--- src/rtl/atmega_eep_pkg.sv ---
// Shared opcodes, response codes and FSM state type for the EEPROM maintenance loader.
package atmega_eep_pkg;

   localparam logic [7:0] CMD_DUMP = 8'h52;
   localparam logic [7:0] CMD_LOAD = 8'h57;
   localparam logic [7:0] CMD_STAT = 8'h53;

   localparam logic [7:0] RSP_ACK = 8'h06;
   localparam logic [7:0] RSP_NAK = 8'h15;

   typedef enum logic [2:0] {
      StIdle,
      StDumpAddr,
      StDumpWait,
      StDumpSend,
      StLoadRx,
      StLoadWr,
      StSendResp
   } state_e;

endpackage

--- src/rtl/atmega_eep_loader_timeout.sv ---
// Clearable idle counter; tc flags the last cycle before LIMIT idle cycles have elapsed.
module atmega_eep_loader_timeout #(
   parameter int unsigned LIMIT = 1000000
) (
   input  logic clk,
   input  logic rst,
   input  logic clr,
   input  logic inc,
   output logic tc
);

   localparam int unsigned W = $clog2(LIMIT + 1);

   logic [W-1:0] cnt_q;

   always_ff @(posedge clk) begin
      if (rst || clr) begin
         cnt_q <= '0;
      end else if (inc && !tc) begin
         cnt_q <= cnt_q + 1'b1;
      end
   end

   // tc is seen in the cycle that would make the count reach LIMIT.
   assign tc = (cnt_q == W'(LIMIT - 1));

endmodule

--- src/rtl/atmega_eep_loader.sv ---
// Host maintenance port: dumps, loads and reports modified status of the EEPROM over a
// valid/ready byte link, stalling the CPU while it owns the EEPROM external port.
module atmega_eep_loader
   import atmega_eep_pkg::*;
#(
   parameter int unsigned EEP_SIZE       = 512,
   parameter int unsigned TIMEOUT_CYCLES = 1000000
) (
   input  logic        clk,
   input  logic        rst,
   input  logic [7:0]  rx_data,
   input  logic        rx_valid,
   output logic        rx_ready,
   output logic [7:0]  tx_data,
   output logic        tx_valid,
   input  logic        tx_ready,
   output logic [16:0] eep_addr,
   output logic [7:0]  eep_wdata,
   output logic        eep_wr,
   input  logic [7:0]  eep_rdata,
   output logic        eep_rd,
   output logic        eep_en,
   input  logic        eep_modified,
   output logic        cpu_stall,
   output logic        busy
);

   localparam logic [16:0] LAST_ADDR = 17'(EEP_SIZE - 1);

   state_e      state_q, state_d;
   logic [16:0] addr_q, addr_d;
   logic [7:0]  wdata_q, wdata_d;
   logic [7:0]  tx_data_q, tx_data_d;
   logic        armed_q;
   logic        rx_fire, tx_fire, last_addr, to_tc;

   // armed_q holds rx_ready low for the first cycle out of reset.
   assign rx_ready  = ((state_q == StIdle) && armed_q) || (state_q == StLoadRx);
   assign tx_valid  = (state_q == StDumpSend) || (state_q == StSendResp);
   assign eep_rd    = (state_q == StDumpAddr) || (state_q == StDumpWait);
   assign eep_wr    = (state_q == StLoadWr);
   assign eep_en    = eep_rd || eep_wr;
   assign cpu_stall = eep_en;
   assign busy      = (state_q != StIdle);
   assign eep_addr  = addr_q;
   assign eep_wdata = wdata_q;
   assign tx_data   = tx_data_q;

   assign rx_fire   = rx_valid && rx_ready;
   assign tx_fire   = tx_valid && tx_ready;
   assign last_addr = (addr_q == LAST_ADDR);

   atmega_eep_loader_timeout #(
      .LIMIT (TIMEOUT_CYCLES)
   ) u_timeout (
      .clk (clk),
      .rst (rst),
      .clr ((state_q != StLoadRx) || rx_fire),
      .inc (state_q == StLoadRx),
      .tc  (to_tc)
   );

   always_comb begin
      state_d   = state_q;
      addr_d    = addr_q;
      wdata_d   = wdata_q;
      tx_data_d = tx_data_q;
      unique case (state_q)
         StIdle: begin
            if (rx_fire) begin
               case (rx_data)
                  CMD_DUMP: begin
                     addr_d  = '0;
                     state_d = StDumpAddr;
                  end
                  CMD_LOAD: begin
                     addr_d  = '0;
                     state_d = StLoadRx;
                  end
                  CMD_STAT: begin
                     tx_data_d = {7'b0, eep_modified};
                     state_d   = StSendResp;
                  end
                  default: begin
                     tx_data_d = RSP_NAK;
                     state_d   = StSendResp;
                  end
               endcase
            end
         end
         StDumpAddr: state_d = StDumpWait;
         StDumpWait: begin
            tx_data_d = eep_rdata;
            state_d   = StDumpSend;
         end
         StDumpSend: begin
            if (tx_fire) begin
               if (last_addr) begin
                  state_d = StIdle;
               end else begin
                  addr_d  = addr_q + 17'd1;
                  state_d = StDumpAddr;
               end
            end
         end
         StLoadRx: begin
            if (rx_fire) begin
               wdata_d = rx_data;
               state_d = StLoadWr;
            end else if (to_tc) begin
               tx_data_d = RSP_NAK;
               state_d   = StSendResp;
            end
         end
         StLoadWr: begin
            if (last_addr) begin
               tx_data_d = RSP_ACK;
               state_d   = StSendResp;
            end else begin
               addr_d  = addr_q + 17'd1;
               state_d = StLoadRx;
            end
         end
         StSendResp: begin
            if (tx_fire) state_d = StIdle;
         end
         default: state_d = StIdle;
      endcase
   end

   always_ff @(posedge clk) begin
      if (rst) begin
         state_q   <= StIdle;
         addr_q    <= '0;
         wdata_q   <= '0;
         tx_data_q <= '0;
         armed_q   <= 1'b0;
      end else begin
         state_q   <= state_d;
         addr_q    <= addr_d;
         wdata_q   <= wdata_d;
         tx_data_q <= tx_data_d;
         armed_q   <= 1'b1;
      end
   end

endmodule

--- config.mk ---
export PLATFORM = asap7
export DESIGN_NAME = atmega_eep_loader
export DESIGN_NICKNAME = d
export VERILOG_FILES = /design/src/rtl/atmega_eep_pkg.sv /design/src/rtl/atmega_eep_loader_timeout.sv /design/src/rtl/atmega_eep_loader.sv
export SDC_FILE = /design/constraint.sdc
export NUM_CORES = 1
export LEC_CHECK = 0
export BUFFER_PORTS_ARGS = -buffer_cell BUFx2_ASAP7_75t_R
export CAP_MARGIN = 25
export CORE_MARGIN = 1.2
export CORE_UTILIZATION = 57
export CORNER = BC
export DETAILED_ROUTE_END_ITERATION = 16
export GPL_TIMING_DRIVEN = 0
export HOLD_SLACK_MARGIN = 5.0
export PLACE_DENSITY = 0.82
export RECOVER_POWER = 50
export SLEW_MARGIN = 10
export SYNTH_ARGS = -nofsm -noshare
export SYNTH_HDL_FRONTEND = slang
export SYNTH_HIERARCHICAL = 1
export SYNTH_MINIMUM_KEEP_SIZE = 0
export SYNTH_SLANG_ARGS = --single-unit
--- constraint.sdc ---
# times in ps, capacitances in fF
create_clock -name clk -period 325 [get_ports clk]
set_clock_uncertainty 20 [all_clocks]
set_input_delay 81.25 -clock clk [delete_from_list [all_inputs] [get_ports clk]]
set_output_delay 81.25 -clock clk [all_outputs]
set_load 2 [all_outputs]
--- asap7_excerpts/config.mk ---
# Some lines of asap7/config.mk
# The design's config.mk overrides what is set with ?=.
export DONT_USE_CELLS          = *x1p*_ASAP7* *xp*_ASAP7*
export DONT_USE_CELLS          += SDF* ICG*
export IO_PLACER_H             ?= M4
export IO_PLACER_V             ?= M5
export MIN_ROUTING_LAYER       ?= M2
export MIN_CLK_ROUTING_LAYER   ?= M4
export MAX_ROUTING_LAYER       ?= M7
--- asap7_excerpts/tech.lef ---
# Some lines of asap7/lef/asap7_tech_1x_201209.lef
LAYER M1
  TYPE ROUTING ;
  DIRECTION VERTICAL ;
  PITCH 0.036 ;
  WIDTH 0.018 ;
END M1
LAYER M2
  TYPE ROUTING ;
  DIRECTION HORIZONTAL ;
  WIDTH 0.018 ;
  PITCH 0.045 0.036 ;
END M2
LAYER M3
  TYPE ROUTING ;
  DIRECTION VERTICAL ;
  PITCH 0.036 ;
  WIDTH 0.018 ;
END M3
LAYER M4
  TYPE ROUTING ;
  DIRECTION HORIZONTAL ;
  PITCH 0.048 ;
  WIDTH 0.024 ;
END M4
LAYER M5
  TYPE ROUTING ;
  DIRECTION VERTICAL ;
  PITCH 0.048 ;
  WIDTH 0.024 ;
END M5
LAYER M6
  TYPE ROUTING ;
  DIRECTION HORIZONTAL ;
  PITCH 0.064 ;
  WIDTH 0.032 ;
END M6
LAYER M7
  TYPE ROUTING ;
  DIRECTION VERTICAL ;
  PITCH 0.064 ;
  WIDTH 0.032 ;
  TYPE ROUTING ;
  DIRECTION VERTICAL ;
END M7
# Some lines of asap7/lef/asap7sc7p5t_28_R_1x_220121a.lef
SITE asap7sc7p5t
  CLASS CORE ;
  SIZE 0.054 BY 0.270 ;
END asap7sc7p5t
--- asap7_excerpts/setRC.tcl ---
# Some lines of asap7/setRC.tcl
# kohm/um and fF/um, for estimates until the routed wires are extracted.
set_layer_rc -layer M2 -resistance 4.62311E-02 -capacitance 1.84542E-01
set_layer_rc -layer M3 -resistance 3.63251E-02 -capacitance 1.53955E-01
set_layer_rc -layer M4 -resistance 2.03083E-02 -capacitance 1.89434E-01
set_layer_rc -layer M5 -resistance 1.93005E-02 -capacitance 1.71593E-01
set_layer_rc -layer M6 -resistance 1.18619E-02 -capacitance 1.76146E-01
set_layer_rc -layer M7 -resistance 1.25311E-02 -capacitance 1.47030E-01
set_wire_rc -signal -resistance 3.23151E-02 -capacitance 1.73323E-01
set_wire_rc -clock -resistance 5.13971E-02 -capacitance 1.44549E-01
--- asap7_excerpts/cells.lib ---
/* Excerpt of the cell library that the flow read, with its values unchanged. Cells: for some kinds
   of gate, the type with the most total area after synthesis (run 1). It also covers part of the
   worst setup path after synthesis (run 1). Some of that path's arcs have their delay table, with
   only the index points near the path's slews and loads. Units and nominal conditions, the same in
   each file, are given once. Everything else is left out. */
/* asap7/lib/NLDM/asap7sc7p5t_AO_RVT_FF_nldm_211120.lib.gz */
library (asap7sc7p5t_AO_RVT_FF_nldm_211120) {
  delay_model : table_lookup;
  capacitive_load_unit (1,ff);
  leakage_power_unit : "1pW";
  time_unit : "1ps";
  voltage_unit : "1V";
  nom_temperature : 0;
  nom_voltage : 0.77;
  operating_conditions (PVT_0P77V_0C) {
    process : 1;
    temperature : 0;
    voltage : 0.77;
  }
  cell (AO21x1_ASAP7_75t_R) {
    area : 0.08748;
    leakage_power () {
      value : 82.0151;
    }
    pin (Y) {
      direction : output;
      function : "(A1 * A2) + (B)";
    }
    pin (A1) {
      direction : input;
      capacitance : 0.620008;
    }
    pin (A2) {
      direction : input;
      capacitance : 0.634173;
    }
    pin (B) {
      direction : input;
      capacitance : 0.634463;
    }
  }
}
/* asap7/lib/NLDM/asap7sc7p5t_INVBUF_RVT_FF_nldm_220122.lib.gz */
library (asap7sc7p5t_INVBUF_RVT_FF_nldm_211120) {
  lu_table_template (delay_template_7x7_x1) {
    variable_1 : input_net_transition;
    variable_2 : total_output_net_capacitance;
  }
  cell (BUFx2_ASAP7_75t_R) {
    area : 0.0729;
    pin (Y) {
      direction : output;
      function : "A";
      timing () {
        related_pin : "A";
        timing_sense : positive_unate;
        timing_type : combinational;
        cell_rise (delay_template_7x7_x1) {
          index_1 ("5, 10, 20, 40");
          index_2 ("2.88, 5.76, 11.52, 23.04");
          values ( \
            "15.1458, 19.2469, 27.0069, 42.2618", \
            "16.6819, 20.7855, 28.5441, 43.7948", \
            "19.4002, 23.4934, 31.2509, 46.5124", \
            "23.184, 27.2907, 35.1222, 50.3904" \
          );
        }
      }
    }
    pin (A) {
      direction : input;
      capacitance : 0.577042;
    }
  }
  cell (INVx1_ASAP7_75t_R) {
    area : 0.04374;
    leakage_power () {
      value : 32.6162;
    }
    pin (Y) {
      direction : output;
      function : "!A";
      timing () {
        related_pin : "A";
        timing_sense : negative_unate;
        timing_type : combinational;
        cell_fall (delay_template_7x7_x1) {
          index_1 ("20, 40");
          index_2 ("2.88, 5.76");
          values ( \
            "14.3589, 21.2492", \
            "18.6943, 27.2499" \
          );
        }
      }
    }
    pin (A) {
      direction : input;
      capacitance : 0.683716;
    }
  }
}
/* asap7/lib/NLDM/asap7sc7p5t_OA_RVT_FF_nldm_211120.lib.gz */
library (asap7sc7p5t_OA_RVT_FF_nldm_211120) {
  cell (OA211x2_ASAP7_75t_R) {
    area : 0.11664;
    leakage_power () {
      value : 109.87;
    }
    pin (Y) {
      direction : output;
      function : "(A1 * B * C) + (A2 * B * C)";
    }
    pin (A1) {
      direction : input;
      capacitance : 0.541166;
    }
    pin (A2) {
      direction : input;
      capacitance : 0.570419;
    }
    pin (B) {
      direction : input;
      capacitance : 0.437017;
    }
    pin (C) {
      direction : input;
      capacitance : 0.447261;
    }
  }
}
/* asap7/lib/NLDM/asap7sc7p5t_SIMPLE_RVT_FF_nldm_211120.lib.gz */
library (asap7sc7p5t_SIMPLE_RVT_FF_nldm_250407) {
  lu_table_template (delay_template_7x7) {
    variable_1 : input_net_transition;
    variable_2 : total_output_net_capacitance;
  }
  cell (AND2x2_ASAP7_75t_R) {
    area : 0.08748;
    pin (Y) {
      direction : output;
      function : "(A * B)";
      timing () {
        related_pin : "B";
        timing_sense : positive_unate;
        timing_type : combinational;
        cell_rise (delay_template_7x7) {
          index_1 ("5, 10");
          index_2 ("1.44, 2.88, 5.76");
          values ( \
            "14.5526, 17.064, 21.3821", \
            "16.0074, 18.5079, 22.8394" \
          );
        }
      }
    }
    pin (A) {
      direction : input;
      capacitance : 0.565527;
    }
    pin (B) {
      direction : input;
      capacitance : 0.577011;
    }
  }
  cell (NAND2x1_ASAP7_75t_R) {
    area : 0.08748;
    cell_leakage_power : 73.0228;
    leakage_power () {
      value : 73.0228;
    }
    pin (Y) {
      direction : output;
      function : "(!A) + (!B)";
    }
    pin (A) {
      direction : input;
      capacitance : 1.07898;
    }
    pin (B) {
      direction : input;
      capacitance : 1.08055;
    }
  }
  cell (NOR2x1_ASAP7_75t_R) {
    area : 0.08748;
    pin (Y) {
      direction : output;
      function : "(!A * !B)";
      timing () {
        related_pin : "B";
        timing_sense : negative_unate;
        timing_type : combinational;
        cell_rise (delay_template_7x7) {
          index_1 ("20, 40");
          index_2 ("0.72, 1.44, 2.88, 5.76");
          values ( \
            "9.11875, 11.9025, 16.3684, 23.8618", \
            "11.4874, 15.1058, 20.9371, 30.0901" \
          );
        }
      }
    }
    pin (A) {
      direction : input;
      capacitance : 1.08944;
    }
    pin (B) {
      direction : input;
      capacitance : 1.10419;
    }
  }
  cell (OR5x1_ASAP7_75t_R) {
    area : 0.11664;
    pin (Y) {
      direction : output;
      function : "(A) + (B) + (C) + (D) + (E)";
      timing () {
        related_pin : "E";
        timing_sense : positive_unate;
        timing_type : combinational;
        cell_fall (delay_template_7x7) {
          index_1 ("10, 20");
          index_2 ("0.72, 1.44");
          values ( \
            "32.3439, 35.5111", \
            "33.7983, 36.968" \
          );
        }
      }
    }
    pin (A) {
      direction : input;
      capacitance : 0.56734;
    }
    pin (B) {
      direction : input;
      capacitance : 0.522478;
    }
    pin (C) {
      direction : input;
      capacitance : 0.520474;
    }
    pin (D) {
      direction : input;
      capacitance : 0.52088;
    }
    pin (E) {
      direction : input;
      capacitance : 0.561649;
    }
  }
  cell (XOR2x2_ASAP7_75t_R) {
    area : 0.16038;
    pin (Y) {
      direction : output;
      function : "(A * !B) + (!A * B)";
      timing () {
        related_pin : "B";
        timing_sense : non_unate;
        timing_type : combinational;
        cell_rise (delay_template_7x7) {
          index_1 ("10, 20");
          index_2 ("1.44, 2.88");
          values ( \
            "25.3921, 28.0178", \
            "28.3523, 30.9757" \
          );
        }
      }
    }
    pin (A) {
      direction : input;
      capacitance : 0.995826;
    }
    pin (B) {
      direction : input;
      capacitance : 1.08174;
    }
  }
}
/* asap7/lib/NLDM/asap7sc7p5t_SEQ_RVT_FF_nldm_220123.lib */
library (asap7sc7p5t_SEQ_RVT_FF_nldm_220123) {
  lu_table_template (delay_template_7x7) {
    variable_1 : input_net_transition;
    variable_2 : total_output_net_capacitance;
  }
  cell (DFFHQNx1_ASAP7_75t_R) {
    area : 0.2916;
    leakage_power () {
      value : 150.698;
    }
    pin (QN) {
      direction : output;
      function : "IQN";
      timing () {
        related_pin : "CLK";
        timing_sense : non_unate;
        timing_type : rising_edge;
        cell_rise (delay_template_7x7) {
          index_1 ("5, 10");
          index_2 ("2.88, 5.76");
          values ( \
            "42.5329, 51.6495", \
            "44.0722, 53.2093" \
          );
        }
      }
    }
    pin (CLK) {
      direction : input;
      capacitance : 0.52201;
    }
    pin (D) {
      direction : input;
      capacitance : 0.62135;
    }
    ff (IQN,IQNN) {
      clocked_on : "CLK";
      next_state : "!D";
    }
  }
}
; ---- Yosys cells after proc, flatten, opt, wreduce, memory -nomap -nowiden
; Index checks and enable logic that the tools add are counted.
[word_totals]
regBits = 57
input_bits = 21
output_inout_bits = 40
word_cells = 70
[op_classes]
add_sub_neg = 2
eq_ne = 21
mux = 21
reduce_logical = 20
[op_table]
columns = cell, n
row1 = two-way mux 17 bit, 4
row2 = one-hot mux 17 bit (3 select lines), 1
row3 = two-way mux 8 bit, 4
row4 = one-hot mux 8 bit (4 select lines), 1
row5 = equality test 8 x 7 -> 1 bit (second input constant), 3
row6 = one-hot mux 3 bit (7 select lines), 1
row7 = adder 20 x 1 -> 20 bit (second input constant), 1
row8 = equality test 20 bit (second input constant), 1
row9 = adder 17 x 1 -> 17 bit (second input constant), 1
row10 = equality test 17 x 9 -> 1 bit (second input constant), 1
row11 = one-hot mux 8 bit (2 select lines), 1
row12 = two-way mux 3 bit, 5
row13 = inequality test 2 bit (second input constant), 7
row14 = equality test 3 bit (second input constant), 3
row15 = AND reduction 4 bit, 2
row16 = equality test 3 x 2 -> 1 bit (second input constant), 2
row17 = logical OR 1 bit, 6
row18 = inequality test 3 bit (second input constant), 2
row19 = one-hot mux 3 bit (2 select lines), 1
row20 = AND reduction 6 bit, 1
row21 = nonzero test 3 bit, 2
row22 = logical AND 1 bit, 4
row23 = nonzero test 4 bit, 1
row24 = equality test 3 x 1 -> 1 bit (second input constant), 1
row25 = other kinds (7), 8

; ---- Longest topological paths before layout
; Gate-level depths: netlist (run 1).
[depth]
depth_word = 6
ltp_mapped = 11
ltp_nobuf = 9

; ---- Cells and area by module
; Netlist (run 1), hierarchy kept.
[by_module_without_submodules]
columns = mod, n_inst, cells_per_inst, area_per_inst_um2, seq_area_each_um2
row1 = atmega_eep_loader, 1, 276, 32.382, 10.789
row2 = atmega_eep_loader_timeout, 1, 104, 14.084, 5.832

; ---- Worst setup path before layout (run 1)
; Ideal clock, no wire load.
[synth_path]
path_type = register to register
start = reg state_q[1]
end = reg u_timeout.cnt_q[18]
setup_ps = 15.0
arrival_time_ps = 269.0
t_required_ps = 290.0
slack_ps = 21.0
stages_incl_launch_ff = 11
n_path_buf = 2
synth_period_minus_slack_ps = 304.0
cell_sequence = DFFHQNx1 BUFx2 NAND2x1 NOR2x1 BUFx2 INVx1 OR3x1 OR3x1 OR5x1 XOR2x2 AND2x2
[synth_via]
elab_chain_cells = 6
elab_cells_between_ends = 9
cone_classes = eq/ne: 2 / reduce/logical: 7
[synth_lines]
columns = item, line
row1 = "start, declared", atmega_eep_loader.sv:30  ; state_e state_q, state_d;
row2 = "start signal, assigned", atmega_eep_loader.sv:133  ; state_q <= StIdle;
row3 = "start signal, assigned", atmega_eep_loader.sv:139  ; state_q <= state_d;
row4 = zero test 3 bit, atmega_eep_loader.sv:38  ; assign rx_ready = ((state_q == StIdle) && armed_q) || (state_q == StLoadRx);
row5 = logical AND 1 bit, atmega_eep_loader.sv:38
row6 = logical OR 1 bit, atmega_eep_loader.sv:38
row7 = logical AND 1 bit, atmega_eep_loader.sv:49  ; assign rx_fire = rx_valid && rx_ready;
row8 = logical OR 1 bit, atmega_eep_loader.sv:58  ; .clr ((state_q != StLoadRx) || rx_fire),
row9 = logical OR 1 bit, atmega_eep_loader_timeout.sv:17  ; if (rst || clr) begin
row10 = "end signal, assigned", atmega_eep_loader_timeout.sv:20  ; cnt_q <= cnt_q + 1'b1;
row11 = "end, declared", atmega_eep_loader_timeout.sv:14  ; logic [W-1:0] cnt_q;
; Parallel ways exist; a longest one is shown, timed or not.
; A chain may end at the register's enable or synchronous reset.

; ---- Final worst setup path (run 1)
[layout_path]
start = reg state_q[2]
end = out eep_en
[layout_via]
elab_chain_cells = 3
elab_cells_between_ends = 5
cone_classes = eq/ne: 3 / reduce/logical: 2
[layout_lines]
columns = item, line
row1 = equality test 3 x 1 -> 1 bit / equality test 3 x 2 -> 1 bit (equally long branches), atmega_eep_loader.sv:40  ; assign eep_rd = (state_q == StDumpAddr) || (state_q == StDumpWait);
row2 = logical OR 1 bit, atmega_eep_loader.sv:40
row3 = logical OR 1 bit (*), atmega_eep_loader.sv:42  ; assign eep_en = eep_rd || eep_wr;
row4 = "end, declared", atmega_eep_loader.sv:22  ; output logic eep_en,
; Mark *: on every way between the ends. The rest lies on a longest branch, timed or not.

; ---- Use of the excerpt's cells after synthesis (run 1)
[synth_cells_by_type]
columns = cell_type, n, total_area_um2
row1 = DFFHQNx1, 57, 16.621
row2 = INVx1, 54, 2.362
row3 = AO21x1, 25, 2.187
row4 = OA211x2, 18, 2.100
row5 = NAND2x1, 23, 2.012
row6 = XOR2x2, 10, 1.604
row7 = AND2x2, 15, 1.312
row8 = NOR2x1, 15, 1.312
row9 = BUFx2, 17, 1.239
row10 = OR5x1, 5, 0.583
row11 = other types (25), 141, 15.134
row12 = total, 380, 46.466

; ---- Cell delays on the worst setup path before layout (run 1)
; Ideal clock, no wire load.
[synth_path_start]
path_type = register to register
launch_clk_at_ps = 0.0
[synth_path_arcs]
columns = cell_type, arc, edges, in_slew_ps, fanout, load_fF, arc_delay_ps
row1 = DFFHQNx1, CLK->QN, rise->rise, 0.0, 7, 4.61, 46.5
row2 = BUFx2, A->Y, rise->rise, 35.6, 10, 8.06, 29.6
row3 = NAND2x1, A->Y, rise->fall, 27.2, 4, 3.62, 15.5
row4 = NOR2x1, B->Y, fall->rise, 22.3, 3, 1.73, 13.2
row5 = BUFx2, A->Y, rise->rise, 17.2, 10, 6.84, 24.2
row6 = INVx1, A->Y, rise->fall, 23.2, 5, 3.56, 16.8
row7 = OR3x1, B->Y, fall->fall, 22.0, 2, 1.31, 24.9
row8 = OR3x1, B->Y, fall->fall, 11.8, 3, 2.13, 25.3
row9 = OR5x1, E->Y, fall->fall, 15.7, 1, 1.08, 34.7
row10 = XOR2x2, B->Y, fall->rise, 13.5, 1, 0.58, 24.9
row11 = AND2x2, B->Y, rise->rise, 6.5, 1, 0.62, 13.6
[synth_capture]
arrival_time_ps = 269.0
t_required_ps = 290.0
slack_ps = 21.0

==> out/qor.txt, run 1 <==
Top Family by Delay on Critical Path: buffers and inverters
Sink Count: 57
TritonCTS clock tree: done
DP Area: 52.7 sq um
Synth area leaders: DFFHQNx1, INVx1, AO21x1
area share of the largest cell type after synthesis: 35.8%
Max VDD drop: 4.61 mV
Inserted Clock Buffers: 9
Initial Util: 60.0%
Required @ worst endpoint: 224 ps
share of cells above drive strength 1: 38.4%
critical setup path kind: reg2out
Area Overhead vs Synth: 17.2%
Hold Fails Final Rpt: 0
fin worst setup slack: 10.4 ps
clock root cell: BUFx2
Max-slew headroom: 86.2%
Worst Setup Start Kind: register
largest net degree at the start of global routing: 11
vias in the first global route: 3465
final std cells w/o fill: 520
Post-Place Cells: 504
final WL: 949 um
pre-CTS WS: 1.01 ps
fin. max-slew vios: 0
Syn. warnings: 33
Post-Syn Instances: 380
pwr dens: 18600 mW/mm^2
most used cell, CP: BUFx2
area of the core: 77.4 sq um
design area: 54.4 sq um
actual slew at the worst max-slew pin: 44.2 ps
filler cell count: 441
CP peak stage delay: 47 ps
crit share post-route: 96.8%
R2R depth: 10
worst hold path type: reg2reg
GRT overflow: 0
gr usage total: 8.75%
Leak: 34.9 nW
Worst Path Arrival: 213 ps
hold depth: 2
register area share after synthesis: 35.8%
crit-path max FO: 10
fin util: 70.3%
H-tree Lvls: 3
die height: 11.4 um
post-DR vias/cell: 7.18
Final Wtd Congestion: 0.570
antenna-violating nets left: 0
Mean Syn Cell Area: 0.122 sq um
MaxCap Viol Count: 0
Inserted Diodes: 0
# IOs: 61
Bufs and invs on worst path: 4
first-pass GRT wire length: 1.53 mm
Avg WL per Cell: 1.83 um
DRC: 0
Initial DRC Count: 74
final worst path period need: 315 ps
multi-input logic area: 25.5 sq um
Fmax achieved: 3.18 GHz
reg-to-reg startpoint: state_q[1]
Setup Total Neg Slack: 0 ps
Clock Latency Late Sink: 45 ps
Nets: 472
via count: 3732
Die W: 11.4 um
port bufs: 60
Yosys reg bits: 57
Reg2Reg Capture Point: u_timeout/cnt_q[18]
Pre-antenna DRT Iters: 3
final setup fails: 0
Reg area: 16.6 sq um
Worst Hold Launch: u_timeout/cnt_q[4]
die area: 131 sq um
Hold Crit Endpoint: u_timeout/cnt_q[4]
dpl hpwl: 720 um
Cell Chain, Critical Path: BUFx2, AND3x1, BUFx2, AO21x1, BUFx2, BUFx2
status: finished, final reports clean
R2R Setup Slk: 12 ps
Post-CTS Setup Inserts: 0
Bufs on Longest Clock Path: 2
cell area after synthesis: 46.5 sq um
RSZ-0062 raised after global routing: false
cell taking the most area after synthesis: DFFHQNx1
CP endpoint kind: output pin
Worst-path clk slew: 22 ps
CP max-delay cell: DFFHQNx1
row cnt: 32
Distinct cells, synth: 35
Post-Syn Nets: 401
[cells in the final DEF, fill, tap and decap left out, types with 15 or more instances in the layout]
| cell type | n |
|---|---|
| BUFx2 | 88 |
| DFFHQNx1 | 56 |
| INVx1 | 54 |
| AO21x1 | 25 |
| NAND2x1 | 23 |
| AND3x1 | 19 |
| OA211x2 | 18 |
| OR3x1 | 17 |
| NOR2x1 | 15 |
| AND2x2 | 15 |
[how the worst max path moves through the flow]
stage | start | end | cells after the start
floorplan | state_q[1] | u_timeout/cnt_q[18] | 10
global route | state_q[2] | eep_en | 6
global placement | state_q[1] | u_timeout/cnt_q[18] | 10
CTS | state_q[1] | u_timeout/cnt_q[18] | 10
finish | state_q[2] | eep_en | 6
detailed placement | state_q[1] | u_timeout/cnt_q[18] | 10
[worst register-to-register path, stage delays in order, from the launching register on]
cell and delay, ps:
DFFHQNx2 54, BUFx3 26, NAND2x1 16, NOR2x1 15, BUFx2 26, INVx1 20, OR3x1 27, OR3x1 27
OR5x1 36, XOR2x2 26, AND2x2 14
[state kept, by name, summed over array words and instances (netlist names)]
| name | flops |
|---|---|
| armed_q | 1 |
| eep_addr | 17 |
| eep_wdata | 8 |
| state_q | 3 |
| tx_data | 8 |
| u_timeout/cnt_q | 20 |
[synth_stat cells (all sizes together)]
| cell type | count |
|---|---|
| AO32 | 11 |
| AND4 | 14 |
| AOI21 | 9 |
| NOR2 | 15 |
| INV | 56 |
| OAI21 | 14 |
| OA211 | 18 |
| OR3 | 21 |
| BUF | 21 |
| OR4 | 15 |
| NOR3 | 1 |
| AO31 | 1 |
| AND2 | 15 |
| AND3 | 19 |
| AO21 | 25 |
| XOR2 | 10 |
| OR5 | 6 |
| DFFHQN | 57 |
| XNOR2 | 3 |
| AO221 | 3 |
| NAND2 | 23 |
| AND5 | 6 |
| OA21 | 11 |
| OR2 | 6 |
[stage by stage]
stage	hold slack [ps]	power [mW]
finish	28.2	1.01
global route	26.5	1.05
CTS	28.2	1.02
detailed placement	27.5	0.806
global placement	27.4	0.803
floorplan	25.6	0.718
[where the power goes]
part / internal, mW / switching, mW / total (mW) / leakage, nW
clock network: 0.121 / 0.0971 / 0.218 / 1.34
registers: 0.315 / 0.0200 / 0.335 / 9.39
logic: 0.216 / 0.246 / 0.461 / 24.1
total: 0.652 / 0.363 / 1.01 / 34.9
[logic make-up after synthesis]
kind of cell           share of synthesized area (%)
flip-flops                                      35.8
buffers and inverters                           9.26
AND/OR/NAND/NOR                                 28.7
XOR/XNOR                                        4.49
AO/OA/AOI/OAI                                   21.7
[final cells by class]
class	instances	area share, %
Clock buffer	16	3.19
Timing Repair Buffer	60	8.03
Inverter	56	4.55
Tap cell	64	3.43
Multi-Input combinational cell	246	46.9
Buffer	21	3.35
Sequential cell	57	30.6
[routing by layer]
metal | wire, um | vias to the layer above | global-route usage, %
M5 | 31 | 0 | 2.53
M4 | 98 | 47 | 3.50
M1 | - | 1482 | -
M7 | 0 | - | 0
M3 | 454 | 244 | 17.5
M2 | 365 | 1959 | 19.0
M6 | 0 | 0 | 0
[what timing repair did]
item	in CTS	in global routing
hold buffers	0	0
setup endpoints to repair	0	2
gates resized for setup	0	2
endpoints found under the hold margin	0	0
Note: power is estimated with default switching activity, not from simulation.
==> inputs of run 2 (changes only) <==
--- a/config.mk
+++ b/config.mk
@@ -7,13 +7,15 @@
 export LEC_CHECK = 0
 export BUFFER_PORTS_ARGS = -buffer_cell BUFx2_ASAP7_75t_R
 export CAP_MARGIN = 25
+export CELL_PAD_IN_SITES_DETAIL_PLACEMENT = 1
+export CELL_PAD_IN_SITES_GLOBAL_PLACEMENT = 2
 export CORE_MARGIN = 1.2
-export CORE_UTILIZATION = 57
+export CORE_UTILIZATION = 36
 export CORNER = BC
 export DETAILED_ROUTE_END_ITERATION = 16
 export GPL_TIMING_DRIVEN = 0
 export HOLD_SLACK_MARGIN = 5.0
-export PLACE_DENSITY = 0.82
+export PLACE_DENSITY_LB_ADDON = 0.1
 export RECOVER_POWER = 50
 export SLEW_MARGIN = 10
 export SYNTH_ARGS = -nofsm -noshare
==> run 2 against run 1 <==
Worst setup slack improved by 3.5 ps. Largest power group unchanged. Global-route usage is 1.4 points lower. Highest routed layer unchanged. Cell area grew 2.7%. First-iteration DRC count shrank 38%. Core utilization down 26 points. Die area rose by 45%. Maximum frequency rose by 1.1%. Sequential power is essentially flat. Wire length rose by 17%.
==> out/qor.txt, run 2 (synthesis gave the netlist of run 1 again) <==
filler cell count: 848 (+92%)
Worst Setup Start Kind: register
Hold Fails Final Rpt: 0 (unchanged)
port bufs: 60 (unchanged)
RSZ-0062 raised after global routing: false
Reg area: 16.6 sq um (about the same)
gr usage total: 7.30% (-1.4 points)
Setup Total Neg Slack: 0 ps (unchanged)
Worst-path clk slew: 16 ps (-6 ps)
Worst Path Arrival: 330 ps (+117 ps)
CP endpoint kind: register
final hold slack: 28.5 ps (+0.320 ps)
Nets: 474 (+0.42%)
hold buffers post-CTS: 0 (unchanged)
Cell Chain, Critical Path: BUFx3, NAND2x1, NOR2x1, BUFx2, INVx1, OR3x1, OR3x1, OR5x1, XOR2x2, AND2x2
GRT overflow: 0 (unchanged)
die height: 13.8 um (+20%)
final setup fails: 0 (unchanged)
crit-path max FO: 10 (unchanged)
dpl hpwl: 827 um (+15%)
Initial DRC Count: 46 (-38%)
Bufs and invs on worst path: 3 (-1)
critical setup path kind: reg2reg
# IOs: 61 (unchanged)
share of cells above drive strength 1: 38.4% (+0.051 points)
Initial Util: 37.2% (-23 points)
multi-input logic area: 25.5 sq um (unchanged)
most frequent cells in the layout: BUFx2, DFFHQNx1, INVx1
final WL: 1.11 mm (+17%)
via count: 3688 (-1.2%)
Inserted Clock Buffers: 9 (unchanged)
MaxCap Viol Count: 0 (unchanged)
Sink Count: 57 (unchanged)
Inserted Diodes: 0 (unchanged)
commonest non-fill, non-tap cell in the layout: BUFx2
worst hold path type: in2reg
Bufs on Longest Clock Path: 2 (unchanged)
clock root cell: BUFx4
Leak: 35.9 nW (+3.0%)
DRC: 0 (unchanged)
H-tree Lvls: 3 (unchanged)
antenna-violating nets left: 0 (unchanged)
fin. max-slew vios: 0 (unchanged)
crit share post-route: 95.7% (-1.1 points)
pwr dens: 20000 mW/mm^2 (+7.2%)
final worst path period need: 311 ps (-3.52 ps)
Required @ worst endpoint: 344 ps (+120 ps)
Avg WL per Cell: 2.06 um (+13%)
Clock Latency Late Sink: 46 ps (about the same)
most used cell, CP: OR3x1
largest reg by FF count: u_timeout/cnt_q
Final Wtd Congestion: 0.537 (-5.8%)
Area Overhead vs Synth: 20.3%
Pre-antenna DRT Iters: 2 (-1)
Max VDD drop: 5.79 mV (+26%)
first-pass GRT wire length: 1.80 mm (+17%)
Max-slew headroom: 86.1% (about the same)
CP max-delay cell: DFFHQNx1
largest net degree at the start of global routing: 11 (unchanged)
area of the core: 125 sq um (+61%)
TritonCTS clock tree: done
CP peak stage delay: 49 ps (+2 ps)
die area: 189 sq um (+45%)
row cnt: 41 (+28%)
max reg flops: 20 (unchanged)
Die W: 13.8 um (+20%)
status: finished, final reports clean
post-DR vias/cell: 6.83 (-4.8%)
Fmax achieved: 3.21 GHz (+1.1%)
actual slew at the worst max-slew pin: 44.3 ps (+0.164 ps)
Top Family by Delay on Critical Path: simple AND/OR/NAND/NOR gates
vias in the first global route: 3639 (+5.0%)
==> run 2: cell count changes in the layout (fill, tap and decap cells not counted) <==
cell,change
BUFx12,+1
BUFx2,-12
BUFx24,+1
BUFx3,+3
BUFx4,+9
BUFx4f,-1
DFFHQNx1,+1
DFFHQNx2,-1
INVx3,+1
==> run 2: cell type report <==
| class | instances | area share [%] |
|---|---|---|
| Tap cell | 82 | 4.28 |
| Clock buffer | 15 | 4.30 |
| Inverter | 56 | 4.44 |
| Timing Repair Buffer | 62 | 8.14 |
| Sequential cell | 57 | 29.7 |
| Multi-Input combinational cell | 246 | 45.7 |
| Clock inverter | 1 | 0.130 |
| Buffer | 21 | 3.29 |
==> run 2: worst paths after layout <==
kind,depth (start not counted),startpoint,slack [ps],to
max,10,state_q[1],14,u_timeout/cnt_q[18]
min,2,eep_rdata[3],29,tx_data[3]
max reg2reg,10,state_q[1],14,u_timeout/cnt_q[18]
min reg2reg,2,u_timeout/cnt_q[4],29,u_timeout/cnt_q[4]
==> run 2: worst reg2reg max path, delay by kind of cell (launching register included) <==
| kind | cells | stage delay, ps |
|---|---|---|
| buffers and inverters | 3 | 73 |
| DFF | 1 | 49 |
| and+or+nand+nor | 6 | 137 |
| xor gates and xnor gates | 1 | 25 |
==> run 2: what timing repair did <==
item | in CTS | in global routing
endpoints found under the setup margin | 0 | 3
setup buffers | 0 | 2
gates resized for setup | 0 | 3
hold endpoints to repair | 0 | 0
==> run 2: per-stage QoR <==
stage | area, sq um | instances | utilization, % | total power, mW | worst slack, ps
2_1_floorplan | 46.5 | 380 | - | 0.718 | 21.0
3_3_place_gp | 53.2 | 522 | 42.6 | 0.815 | -2.54
3_5_place_dp | 53.2 | 522 | 42.6 | 0.815 | -1.19
4_1_cts | 55.7 | 538 | 44.6 | 1.12 | 2.95
5_1_grt | 55.9 | 540 | 44.7 | 1.16 | 3.48
6_report | 55.9 | 540 | 44.7 | 1.12 | 13.9
==> run 2: power by group <==
group	switching, mW	internal, mW
sequential	0.0183	0.316
combinational	0.256	0.222
clock	0.106	0.198
==> run 2: layer usage <==
metal	GRT usage [%]	wire [um]	vias up
M7	0	0	-
M6	0	0	0
M5	2.57	35	0
M4	2.27	61	40
M3	13.8	511	148
M2	17.1	503	2014
M1	-	-	1486
